## config.mk

```make
export PLATFORM = ihp-sg13g2
export DESIGN_NAME = stream_packer
export DESIGN_NICKNAME = d
export VERILOG_FILES = /design/src/rtl/stream_packer.sv
export SDC_FILE = /design/constraint.sdc
export NUM_CORES = 1
export LEC_CHECK = 0
export ABC_CLOCK_PERIOD_IN_PS = 3200
export BUFFER_PORTS_ARGS = -buffer_cell sg13g2_buf_2
export CORE_ASPECT_RATIO = 1.1
export CORE_UTILIZATION = 50
export CTS_CLUSTER_DIAMETER = 200
export DETAILED_ROUTE_END_ITERATION = 12
export GPL_TIMING_DRIVEN = 0
export PLACE_DENSITY = 0.73
export SETUP_SLACK_MARGIN = 0.3
export SLEW_MARGIN = 25
export SYNTH_ARGS = -nofsm -noshare
export SYNTH_HDL_FRONTEND = slang
export SYNTH_SLANG_ARGS = --single-unit
```

## constraint.sdc

```tcl
create_clock -name clk -period 3.2 [get_ports clk]
set_input_delay 0.16 -clock clk [delete_from_list [all_inputs] [get_ports clk]]
set_output_delay 0.16 -clock clk [all_outputs]
set_load 0.02 [all_outputs]
```

## src/rtl/stream_packer.sv

```systemverilog
// Packs Ratio input words of DataWidth bits into one wide output beat.
// Define STREAM_PACKER_TIMEOUT_EN to flush partial beats after TimeoutCycles idle cycles.
module stream_packer_lane #(
    parameter int unsigned DataWidth = 32,
    parameter int unsigned CntW      = 2,
    parameter int unsigned Lane      = 0
) (
    input  logic                 clk,
    input  logic                 reset,
    input  logic [CntW-1:0]      cnt,
    input  logic                 accept,
    input  logic                 close,
    input  logic                 flush,
    input  logic [DataWidth-1:0] in_data,
    output logic [DataWidth-1:0] lane_data,
    output logic                 lane_keep
);
    localparam logic [CntW-1:0] LaneIdx = CntW'(Lane);

    logic [DataWidth-1:0] acc;
    logic                 hit;
    logic                 below;

    assign hit   = (cnt == LaneIdx);
    assign below = (LaneIdx < cnt);

    // Lanes above the fill point are zeroed on load, so acc never needs clearing.
    always_ff @(posedge clk) begin
        if (reset) begin
            acc       <= '0;
            lane_data <= '0;
            lane_keep <= 1'b0;
        end else begin
            if (accept && hit)
                acc <= in_data;
            if (close) begin
                lane_data <= below ? acc : (hit ? in_data : '0);
                lane_keep <= below || hit;
            end else if (flush) begin
                lane_data <= below ? acc : '0;
                lane_keep <= below;
            end
        end
    end
endmodule

module stream_packer #(
    parameter int unsigned DataWidth     = 32,
    parameter int unsigned Ratio         = 4,
    parameter int unsigned TimeoutCycles = 16
) (
    input  logic                       clk,
    input  logic                       reset,
    input  logic                       in_valid,
    input  logic [DataWidth-1:0]       in_data,
    input  logic                       in_last,
    output logic                       in_ready,
    output logic                       out_valid,
    output logic [Ratio*DataWidth-1:0] out_data,
    output logic [Ratio-1:0]           out_keep,
    output logic                       out_last,
    input  logic                       out_ready
);
    localparam int unsigned CntW = $clog2(Ratio);

    if (Ratio < 2 || (Ratio & (Ratio - 1)) != 0) begin : g_bad_ratio
        $error("stream_packer: Ratio must be a power of two >= 2");
    end
    if (TimeoutCycles < 1) begin : g_bad_timeout
        $error("stream_packer: TimeoutCycles must be >= 1");
    end

    logic [CntW-1:0] cnt;
    logic            accept;
    logic            close;
    logic            flush;

    assign in_ready = !out_valid || out_ready;
    assign accept   = in_valid && in_ready;
    assign close    = accept && (in_last || cnt == CntW'(Ratio - 1));

`ifdef STREAM_PACKER_TIMEOUT_EN
    localparam int unsigned     IdleW   = $clog2(TimeoutCycles + 1);
    localparam logic [IdleW-1:0] IdleMax = IdleW'(TimeoutCycles);

    logic [IdleW-1:0] idle;

    // An accepted word always wins over the flush in the same cycle.
    assign flush = (idle == IdleMax) && (cnt != '0) && in_ready && !accept;

    always_ff @(posedge clk) begin
        if (reset)
            idle <= '0;
        else if (accept || flush)
            idle <= '0;
        else if (cnt != '0 && idle != IdleMax)
            idle <= idle + 1'b1;
    end
`else
    assign flush = 1'b0;
`endif

    always_ff @(posedge clk) begin
        if (reset) begin
            cnt       <= '0;
            out_valid <= 1'b0;
            out_last  <= 1'b0;
        end else if (close) begin
            cnt       <= '0;
            out_valid <= 1'b1;
            out_last  <= in_last;
        end else if (flush) begin
            cnt       <= '0;
            out_valid <= 1'b1;
            out_last  <= 1'b0;
        end else begin
            if (accept)
                cnt <= cnt + 1'b1;
            if (out_ready)
                out_valid <= 1'b0;
        end
    end

    for (genvar k = 0; k < Ratio; k++) begin : g_lane
        stream_packer_lane #(
            .DataWidth(DataWidth),
            .CntW     (CntW),
            .Lane     (k)
        ) u_lane (
            .clk      (clk),
            .reset    (reset),
            .cnt      (cnt),
            .accept   (accept),
            .close    (close),
            .flush    (flush),
            .in_data  (in_data),
            .lane_data(out_data[k*DataWidth +: DataWidth]),
            .lane_keep(out_keep[k])
        );
    end
endmodule

```

[Word-level counts from Yosys, hierarchy flattened]
Cells that the tools add are included.
Word-level totals
  output and inout port bits: 135
  input bits: 37
  bits in registers: 232
Operators by class
  mux-type cells: 18
  reductions and logical operators: 14
  order comparisons: 3
  $add $sub $neg: 1
  equality and inequality tests: 3
Operators by type and width (number)
  $mux 32: 11
  $mux 1: 7
  $logic_and 1x1->1: 5
  $logic_or 1x1->1: 5
  $eq 2x2->1 const B: 2
  $lt 1x2->1 const A: 2
  $add 2x1->2 const B: 1
  $eq 2x1->1 const B: 1
  $logic_not 2->1: 1
  $lt 2x2->1 const A: 1
  $reduce_bool 2->1: 1
  $reduce_or 2->1: 1
  $logic_not 1->1: 1

[Logic depth before layout (Yosys ltp)]
Gate-level depths: netlist of the first run.
  word-level depth: 5
  depth in mapped cells: 10
  mapped depth without buffers: 5

[Cells and area by module]
Synthesis of the first run repeated with hierarchy kept, for this count alone.
Second synthesis, totals
  cell total of the unflattened synthesis: 1060
  area total of the unflattened synthesis: 20161.1 um^2
Modules (own cells, without submodules)
  stream_packer_lane (g_lane[0].u_lane): area an instance 5921.1 um^2, cells each 342, times used 1
  stream_packer_lane (g_lane[2].u_lane): area an instance 5778.8 um^2, cells each 294, times used 1
  stream_packer_lane (g_lane[1].u_lane): area an instance 5660.9 um^2, cells each 288, times used 1
  stream_packer_lane (g_lane[3].u_lane): area an instance 2437.3 um^2, cells each 113, times used 1
  stream_packer: area an instance 362.8 um^2, cells each 23, times used 1

[Worst setup path after synthesis of the first run]
Ideal clock, no wire load.
  path type: flip-flop to flip-flop
  start point: register out_valid
  end point: register g_lane[3].u_lane.lane_data[1]
  setup slack: 2.093 ns
  data arrival time: 0.990 ns
  required time: 3.083 ns
  cell stages (with the launch flop): 9
  cells stage by stage: dfrbpq_1 > nor2b_2 > buf_8 > inv_8 > buf_16 > nand2_2 > nor3_2 > buf_8 > a21o_1
On the way
  word-level cells in the longest chain between the ends: 4
RTL lines
  from (decl): RTL line 58  | output logic out_valid,
  from (signal assigned): RTL line 106  | out_valid <= 1'b0;
  from (signal assigned): RTL line 110  | out_valid <= 1'b1;
  from (signal assigned): RTL line 114  | out_valid <= 1'b1;
  $logic_not 1->1: RTL line 78  | assign in_ready = !out_valid || out_ready;
  $logic_or 1x1->1: RTL line 78
  named net in_ready: RTL line 57  | output logic in_ready,
  $logic_and 1x1->1: RTL line 79  | assign accept = in_valid && in_ready;
  $logic_and 1x1->1: RTL line 80  | assign close = accept && (in_last || cnt == CntW'(Ratio - 1));
  to (signal assigned): RTL line 37  | lane_data <= below ? acc : (hit ? in_data : '0);
  to (signal assigned): RTL line 40  | lane_data <= below ? acc : '0;
  to (decl): RTL line 15  | output logic [DataWidth-1:0] lane_data,
The timed path passes the listed nets, and every way through them passes these cells.
A chain may end at the register's enable or synchronous reset.

[Final worst setup path of the first run]
  start point: register out_valid
  end point: register g_lane[2].u_lane.lane_data[16]
On the way
  word-level cells in the longest chain between the ends: 4
RTL lines (RTL line)
  $logic_not 1->1: 78
  $logic_or 1x1->1: 78
  $logic_and 1x1->1: 79
  $logic_and 1x1->1: 80
  to (signal assigned): 37
  to (signal assigned): 40
  to (decl): 15
Every way passes these cells.

==> impl_metrics.tcl, run 1 <==
set metrics [dict create \
    die_w_um 229 \
    leakagePower_nw 1090 \
    worst_slack_ns 1.35 \
    yosysSeqAreaShare_pct 54.8 \
    final_nets 1712 \
    cap_viol_max_count 0 \
    grt_pass1_wl_um 73200 \
    via_count 9545 \
    stdcell_count 1676 \
    drive_above_1_share_pct 18.5 \
    finalCritPeriodShare_pct 57.8 \
    cp_common_cell "buf_1" \
    clock_sinks 232 \
    synth.distinct_cells 31 \
    portBuffers 136 \
    fp.dieH_um 249 \
    antennaDiodeCount 0 \
    slowest_delay_ns 0.20 \
    fin_skew_ns 0.00849 \
    ys_warn_count 1 \
    status "finished clean" \
    startpoint_type "flip-flop" \
    drv_fanout 0 \
    route.detailed.drc 0 \
    grt_pass1_vias 9687 \
    comb_power_share_pct 7.6 \
    drtIter0Drc 547 \
    endpoint_kind "flip-flop" \
    reg2reg_depth 13 \
    p_int_mw 5.90 \
    gp_congestion 0.498 \
    ctsResizeCount 0 \
    place_worst_setup_slack_ns 1.38 \
    insertion_delay_ns 0.29 \
    die_area_sq_um 57000 \
    initial_utilization_pct 50.6 \
    power_switching_mw 1.25 \
    p_seq_share_pct 57.0 \
    grt_max_degree 9 \
    clkSlewWorstSetupHoldPaths_ns 0.03 \
    endpoint "g_lane[2].u_lane.lane_data[16]" \
    drv_slew 0 \
    antenna_found_initial 0 \
    max_freq_mhz 540 \
    rrSetupSlack_ns 1.35 \
    totalWireLength_um 49700 \
    crit_required_ns 3.36 \
    grtUsageTotal_pct 11.4 \
    area_growth_pct 25.3 \
    design_area_sq_um 26000 \
    swShare_pct 17.4 \
    crit_type "reg2reg" \
    cp_max_fo 8 \
    layout_common_cells "232 x dfrbpq_1, 232 x tiehi, 197 x nand2_1" \
    crit_start "out_valid" \
    syn_area_per_cell_sq_um 17.6 \
    finalHoldViolCount 0 \
    hpwl_um 39800 \
    ios 172 \
    n_tap_cell 0 \
    setup_violations 0 \
    p_clk_share_pct 35.4 \
    placed_cells 1635 \
    cts_root_buf "buf_8" \
    ir_worst_vdd_uv 10900 \
    rsz0062_at_grt "false" \
    wl_per_cell_um 29.7 \
    crit_chain "nor2b_2 > buf_8 > inv_8 > buf_16 > buf_1 > nand3_1 > buf_4 > buf_8 > buf_1 > buf_4 > buf_1 > nand2_1 > a21oi_1" \
    cts_tree "built" \
    hold_buffers 0 \
    cts_buffer_depth 3 \
    first_pass_iters 4 \
    reg2reg_to "g_lane[2].u_lane.lane_data[16]" \
    cts_setup_buffers 0 \
    worst_slew_pin_slew_ns 0.502 \
    timing.rr.start "out_valid" \
    rows 56 \
    via_per_inst 5.70 \
    cp.arrival_ns 2.01 \
    numCtsBuffers 38 \
    core_area_sq_um 40900 \
    hp-class "in2reg" \
    ant_nets 0 \
    power_density_nw_per_um2 275 \
    fin_crit_ns 1.85 \
    finalSetupTns_ns 0 \
    hold_ws_ns 0.113 \
    crit_slowest_cell "buf_1" \
    synth-seq-cells 232 \
    placed_area_sq_um 24300 \
    syn_inst 1175 \
    htreeDepth 3 \
    overflow 0 \
    max_slew_margin_pct 80.0 \
    synth_area_sq_um 20700 \
]
[metal layers]
layer   global-route usage (%)  up-vias  routed length, um
Metal1                       -     4874                  -
Metal2                    28.8     4403              26500
Metal3                    17.4      266              21200
Metal4                   0.250        2               2010
Metal5                       0        -                 41
[worst min-delay path by stage]
stage / startpoint / endpoint / slack [ns] / cells after the start
after floorplan: g_lane[0].u_lane.lane_keep / g_lane[0].u_lane.lane_keep / 0.27 / 2
after global placement: g_lane[2].u_lane.lane_data[8] / g_lane[2].u_lane.lane_data[8] / 0.28 / 2
after detailed placement: g_lane[2].u_lane.lane_data[17] / g_lane[2].u_lane.lane_data[17] / 0.29 / 2
after CTS: in_last / cnt[0] / 0.1 / 4
after global routing: in_last / cnt[0] / 0.11 / 4
final: in_last / cnt[0] / 0.11 / 4
[synthesized netlist by cell type]
cell | instances | area, sq um
a21o_1 | 33 | 419
a21oi_1 | 105 | 953
a21oi_2 | 30 | 435
a221oi_1 | 33 | 479
and3_1 | 1 | 12.7
buf_1 | 76 | 552
buf_16 | 2 | 90.7
buf_2 | 29 | 263
buf_4 | 10 | 145
buf_8 | 22 | 519
dfrbpq_1 | 232 | 11400
inv_1 | 34 | 185
inv_2 | 3 | 21.8
inv_8 | 1 | 18.1
mux2_1 | 64 | 1160
nand2_1 | 197 | 1430
nand2_2 | 31 | 337
nand2b_1 | 1 | 9.07
nand3_1 | 37 | 336
nand4_1 | 2 | 21.8
nor2_1 | 99 | 719
nor2b_1 | 25 | 227
nor2b_2 | 1 | 12.7
nor3_1 | 97 | 880
nor3_2 | 1 | 16.3
nor4_1 | 1 | 10.9
nor4_2 | 3 | 65.3
o21ai_1 | 1 | 9.07
or2_1 | 2 | 18.1
or4_1 | 1 | 14.5
tiehi | 1 | 7.26
[layout make-up]
type                            instances  area, sq um
Sequential cell                       232        11400
Inverter                               38          225
Tie cell                              232         1680
Buffer                                139         1570
Clock buffer                           41         1660
Timing Repair Buffer                  229         1910
Multi-Input combinational cell        765         7570
Fill cell                            2092        15000
[kinds of logic after synthesis]
group           share of synthesized area (%)
compound gates                           11.1
buf+inv                                  8.65
flops                                    54.8
mux                                      5.60
other cells                            0.0350
simple gates                             19.8
[power groups by stage]
stage | Clock [mW] | Combinational [mW] | Sequential, mW
6_report | 2.53 | 0.540 | 4.08
5_1_grt | 2.64 | 0.591 | 4.08
4_1_cts | 2.54 | 0.536 | 4.08
3_5_place_dp | 0 | 0.533 | 4.11
3_3_place_gp | 0 | 0.494 | 4.11
2_1_floorplan | 0 | 0.317 | 4.13
[critical path, delay by kind of cell, from the launching register on]
family,cells,cell delay [ns]
AO/OA/AOI/OAI,1,0.08
buffers and inverters,9,1.15
flip-flops,1,0.18
AND/OR/NAND/NOR,3,0.32
[registers in the layout (all words and copies together), names as in the netlist]
signal                   flops
g_lane.u_lane.acc           96
out_valid                    1
out_last                     1
g_lane.u_lane.lane_data    128
cnt                          2
g_lane.u_lane.lane_keep      4
[per-stage QoR]
step	utilization, %	power (mW)
finish	63.5	7.15
global route	63.5	7.31
CTS	63.5	7.15
detailed placement	59.4	4.64
global placement	57.7	4.60
floorplan	-	4.45
Power figures use the tool's default switching activity.
==> run 2: changes to the inputs <==
--- a/config.mk
+++ b/config.mk
@@ -5,7 +5,7 @@
 export SDC_FILE = /design/constraint.sdc
 export NUM_CORES = 1
 export LEC_CHECK = 0
-export ABC_CLOCK_PERIOD_IN_PS = 3200
+export ABC_CLOCK_PERIOD_IN_PS = 1900
 export BUFFER_PORTS_ARGS = -buffer_cell sg13g2_buf_2
 export CORE_ASPECT_RATIO = 1.1
 export CORE_UTILIZATION = 50
==> constraint.sdc (replaced) <==
create_clock -name clk -period 1.9 [get_ports clk]
set_input_delay 0.095 -clock clk [delete_from_list [all_inputs] [get_ports clk]]
set_output_delay 0.095 -clock clk [all_outputs]
set_load 0.02 [all_outputs]
==> run 2 against run 1 <==
  * Maximum frequency rose by 19%
  * First-iteration DRC count fell by 6.4%
  * Flip-flop and latch count did not move
  * Die area did not move
  * Register-to-register slack got worse by 1.0 ns
  * Critical path type unchanged
  * Largest power group unchanged
==> impl_metrics.tcl, run 2 (synthesized netlist as in run 1, its figures left out) <==
set metrics [dict create \
    grt_pass1_wl_um 73300 \
    finalCritPeriodShare_pct 81.7 \
    setup_violations 0 \
    worst_slack_ns 0.348 \
    layout_common_cells "232 x dfrbpq_1, 232 x tiehi, 197 x nand2_1" \
    cp.arrival_ns 1.70 \
    reg.largest.list "g_lane.u_lane.lane_data (128), g_lane.u_lane.acc (96), g_lane.u_lane.lane_keep (4)" \
    hpwl_um 39800 \
    clock_sinks 232 \
    grt_max_degree 9 \
    numCtsBuffers 38 \
    via_per_inst 5.69 \
    stdcell_count 1682 \
    drv_fanout 0 \
    die_area_sq_um 57000 \
    antenna_found_initial 0 \
    status "finished clean" \
    route.detailed.drc 0 \
    ant_nets 0 \
    drive_above_1_share_pct 20.0 \
    htreeDepth 3 \
    cts_root_buf "buf_8" \
    metal2Wirelength_um 26700 \
    crit_required_ns 2.05 \
    gp_congestion 0.498 \
    area_growth_pct 26.0 \
    max_freq_mhz 644 \
    finalHoldViolCount 0 \
    drtIter0Drc 512 \
    die_w_um 229 \
    worst_slew_pin_slew_ns 0.512 \
    core_area_sq_um 40900 \
    first_pass_iters 4 \
    place_worst_setup_slack_ns 0.0805 \
    initial_utilization_pct 50.6 \
    ir_worst_vdd_uv 18200 \
    endpoint_kind "flip-flop" \
    startpoint_type "flip-flop" \
    hold_buffers 0 \
    grt_pass1_vias 9711 \
    grtUsageTotal_pct 11.4 \
    cap_viol_max_count 0 \
    rsz0062_at_grt "true" \
    wl_per_cell_um 29.6 \
    power_density_nw_per_um2 461 \
    ios 172 \
    totalWireLength_um 49800 \
    overflow 0 \
    leakagePower_nw 1080 \
    cts_tree "built" \
    cts_buffer_depth 3 \
    placed_cells 1635 \
    largest_register_ff_count 128 \
    regMostFlops "g_lane.u_lane.lane_data" \
    final_nets 1718 \
    metal4WireLength_um 1840 \
    crit_type "reg2reg" \
    portBuffers 136 \
    n_tap_cell 0 \
    drv_slew 0 \
    fin_skew_ns 0.00763 \
    clkSlewWorstSetupHoldPaths_ns 0.03 \
    finalSetupTns_ns 0 \
    rows 56 \
    insertion_delay_ns 0.29 \
    max_slew_margin_pct 79.6 \
    antennaDiodeCount 0 \
    cp_max_fo 8 \
    hp-class "in2reg" \
    wl_metal3_um 21300 \
    fp.dieH_um 249 \
    via_count 9576 \
    design_power_total_mw 12.1 \
    fin_crit_ns 1.55 \
]
[run 2: cell count changes in the layout (fill, tap and decap cells not counted), sizes merged]
cell	before	now
buf	409	415
[run 2: where the power goes]
part	internal, mW	switching [mW]
Clock	2.79	1.47
Combinational	0.348	0.576
Sequential	6.82	0.0518
Total	9.95	2.10
[run 2: through the flow]
| step | util (%) | hold slack [ns] | cell area (sq um) |
|---|---|---|---|
| 2_1_floorplan | - | 0.268 | 22400 |
| 3_3_place_gp | 57.7 | 0.283 | 23600 |
| 3_5_place_dp | 59.4 | 0.286 | 24300 |
| 4_1_cts | 63.6 | 0.0335 | 26100 |
| 5_1_grt | 63.8 | 0.0461 | 26100 |
| 6_report | 63.8 | 0.0569 | 26100 |
[run 2: final cells by class]
type / instances / area (sq um)
Fill cell: 2080 / 14800
Sequential cell: 232 / 11400
Multi-Input combinational cell: 765 / 7570
Timing Repair Buffer: 235 / 2050
Tie cell: 232 / 1680
Clock buffer: 41 / 1660
Buffer: 139 / 1580
Inverter: 38 / 225
[run 2: per-layer routing]
metal	GRT usage (%)	vias to the layer above	share of wire (%)
Metal5	0	-	0
Metal4	0.250	0	3.7
Metal3	17.4	254	43
Metal2	28.9	4436	54
Metal1	-	4886	-
[run 2: worst paths after layout]
check,from,to,slack [ns],cells after the start
hold / removal,in_last,cnt[0],0.06,4
setup reg to reg,cnt[0],g_lane[2].u_lane.acc[26],0.35,7
setup / recovery,cnt[0],g_lane[2].u_lane.acc[26],0.35,7
hold reg to reg,g_lane[2].u_lane.lane_data[4],g_lane[2].u_lane.lane_data[4],0.29,2
[run 2: repair_timing]
item                                    in CTS  in global routing
endpoints found under the setup margin     155                118
pin swaps                                    2                  3
setup buffers                                4                  2
gates resized for setup                      9                 18
[run 2: worst max-delay path: stages, from the launching register on]
cell	delay (ns)
dfrbpq_1	0.19
buf_8	0.09
buf_2	0.14
nor4_2	0.42
buf_8	0.19
buf_1	0.18
nand2_1	0.10
a21oi_1	0.10
==> run 3: changes to the inputs <==
--- a/config.mk
+++ b/config.mk
@@ -5,14 +5,14 @@
 export SDC_FILE = /design/constraint.sdc
 export NUM_CORES = 1
 export LEC_CHECK = 0
-export ABC_CLOCK_PERIOD_IN_PS = 1900
+export ABC_CLOCK_PERIOD_IN_PS = 1300
 export BUFFER_PORTS_ARGS = -buffer_cell sg13g2_buf_2
 export CORE_ASPECT_RATIO = 1.1
 export CORE_UTILIZATION = 50
 export CTS_CLUSTER_DIAMETER = 200
 export DETAILED_ROUTE_END_ITERATION = 12
 export GPL_TIMING_DRIVEN = 0
-export PLACE_DENSITY = 0.73
+export PLACE_DENSITY = 0.76
 export SETUP_SLACK_MARGIN = 0.3
 export SLEW_MARGIN = 25
 export SYNTH_ARGS = -nofsm -noshare
==> constraint.sdc (replaced) <==
create_clock -name clk -period 1.3 [get_ports clk]
set_input_delay 0.065 -clock clk [delete_from_list [all_inputs] [get_ports clk]]
set_output_delay 0.065 -clock clk [all_outputs]
set_load 0.02 [all_outputs]
==> run 3 against run 2 <==
  * The flow now finishes with violations (setup timing)
  * Clock-buffer cell count unchanged
  * Utilization up 12 points
  * Routed wire length up 29%
  * Global-route usage up 1.3 points
  * Cell count up 3.6%
  * Critical path depth up 4
  * Non-clock buffer count up 60
  * Combinational power up 130%
  * Via count up 17%
==> impl_metrics.tcl, run 3 (synthesized netlist as in run 1, its figures left out) <==
set metrics [dict create \
    finalCritPeriodShare_pct 105 \
    grt_use_metal3_pct 18.5 \
    violations "setup timing" \
    regMostFlops "g_lane.u_lane.lane_data" \
    max_slew_margin_pct 85.6 \
    multi_input_area_sq_um 8830 \
    initial_utilization_pct 50.6 \
    first_pass_iters 7 \
    busiest_layer "Metal2" \
    crit_type "reg2reg" \
    overflow 0 \
    hold_ws_ns 0.0324 \
    p_int_mw 15.1 \
    n_tap_cell 0 \
    p_clk_share_pct 34.0 \
    status "finished, violations left" \
    crit_required_ns 1.46 \
    final_nets 1778 \
    wl_metal3_um 24400 \
    drv_slew 0 \
    clkSlewWorstSetupHoldPaths_ns 0.03 \
    drive_above_1_share_pct 39.0 \
    comb_power_share_pct 11.6 \
    rsz0062_at_grt "true" \
    grt_util_metal2_pct 32.2 \
    antennaDiodeCount 0 \
    p_seq_share_pct 54.4 \
    portBuffers 136 \
    area_growth_pct 50.2 \
    ir_worst_vdd_uv 11000 \
    cts_buffer_depth 3 \
    grtUsageTotal_pct 12.7 \
    worst_slack_ns -0.0700 \
    cp.arrival_ns 1.53 \
    numCtsBuffers 38 \
    metal4_usage_pct 1.52 \
    power_switching_mw 3.44 \
    hpwl_um 39600 \
    finalHoldViolCount 0 \
    grt_max_degree 9 \
    layout_commonest_cell "tiehi" \
    endpoint_kind "flip-flop" \
    insertion_delay_ns 0.30 \
    via_per_inst 6.40 \
    ant_nets 0 \
    rows 56 \
    leakagePower_nw 945 \
    die_area_sq_um 57000 \
    largest_register_ff_count 128 \
    ios 172 \
    fillers 1512 \
    placed_cells 1635 \
    core_area_sq_um 40900 \
    cts_root_buf "buf_8" \
    fin_skew_ns 0.0101 \
    max_freq_mhz 730 \
    drv_fanout 0 \
    clock_sinks 232 \
    totalWireLength_um 64400 \
    route.detailed.drc 0 \
    fin_crit_ns 1.37 \
    gp_congestion 0.509 \
    power_density_nw_per_um2 594 \
    startpoint_type "flip-flop" \
    metal2Wirelength_um 32100 \
    htreeDepth 3 \
    drtIter0Drc 1081 \
    cts_tree "built" \
    grt_pass1_wl_um 81500 \
    cap_viol_max_count 0 \
    grt_pass1_vias 10300 \
    wl_per_cell_um 37.0 \
    hp-class "in2reg" \
    via_count 11200 \
    finalSetupTns_ns -0.438 \
    setup_violations 26 \
    reg.largest.list "g_lane.u_lane.lane_data (128), g_lane.u_lane.acc (96), g_lane.u_lane.lane_keep (4)" \
    seq_area_sq_um 11400 \
    antenna_found_initial 0 \
    metal4WireLength_um 7720 \
    stdcell_count 1742 \
    die_w_um 229 \
    cp_max_fo 8 \
    layout_common_cells "232 x tiehi, 230 x dfrbpq_1, 157 x buf_2" \
    fp.dieH_um 249 \
    swShare_pct 18.6 \
    worst_slew_pin_slew_ns 0.362 \
]
[run 3: power groups by stage]
stage | sequential [mW] | combinational, mW | clock [mW]
finish | 10.1 | 2.15 | 6.30
global route | 10.1 | 2.25 | 6.53
CTS | 10.0 | 1.78 | 6.21
detailed placement | 10.1 | 1.35 | 0
global placement | 10.1 | 1.26 | 0
floorplan | 10.2 | 0.814 | 0
[run 3: timing repair]
action,in CTS,in global routing
hold endpoints to repair,1,0
endpoints found under the setup margin,232,233
hold buffers,1,0
gates resized for setup,354,213
pin swaps,91,90
setup buffers,37,28
[run 3: per-layer routing]
metal	up-vias	part of all wire (%)
Metal1	5025	-
Metal5	-	0.30
Metal3	799	38
Metal2	5294	50
Metal4	39	12
[run 3: through the flow]
step                total power [mW]  instance area (sq um)  setup WS, ns  util (%)
finish                          18.5                  31200       -0.0700      76.1
global route                    18.9                  31200        -0.129      76.1
CTS                             18.0                  29200        0.0492      71.3
detailed placement              11.5                  24500        -0.546      59.9
global placement                11.4                  23800        0.0328      58.2
floorplan                       11.0                  22600         0.241         -
[run 3: area by class of cell]
class                      count  share of cell area, %
buffer                       139                   8.14
clock buffer                  41                   5.34
inverter                      38                  0.722
multi-input combinational    765                   28.3
sequential                   232                   36.5
tie                          232                   5.41
timing repair buffer         295                   15.6
[run 3: worst paths after layout]
check / startpoint / depth (start not counted) / to / slack, ns
worst max-delay path: cnt[1] / 11 / g_lane[0].u_lane.lane_data[7] / -0.07
worst min-delay path: in_last / 3 / out_last / 0.03
worst max register to register: cnt[1] / 11 / g_lane[0].u_lane.lane_data[7] / -0.07
worst min register to register: g_lane[0].u_lane.acc[3] / 2 / g_lane[0].u_lane.acc[3] / 0.29
[run 3: critical path: stages (launching register included)]
cell and delay, ns:
dfrbpq_1 0.19, buf_8 0.08, a21o_1 0.13, and3_1 0.15, buf_8 0.09, buf_16 0.07
buf_16 0.08, buf_2 0.10, buf_16 0.08, buf_16 0.07, nor2_1 0.04, nor3_1 0.13
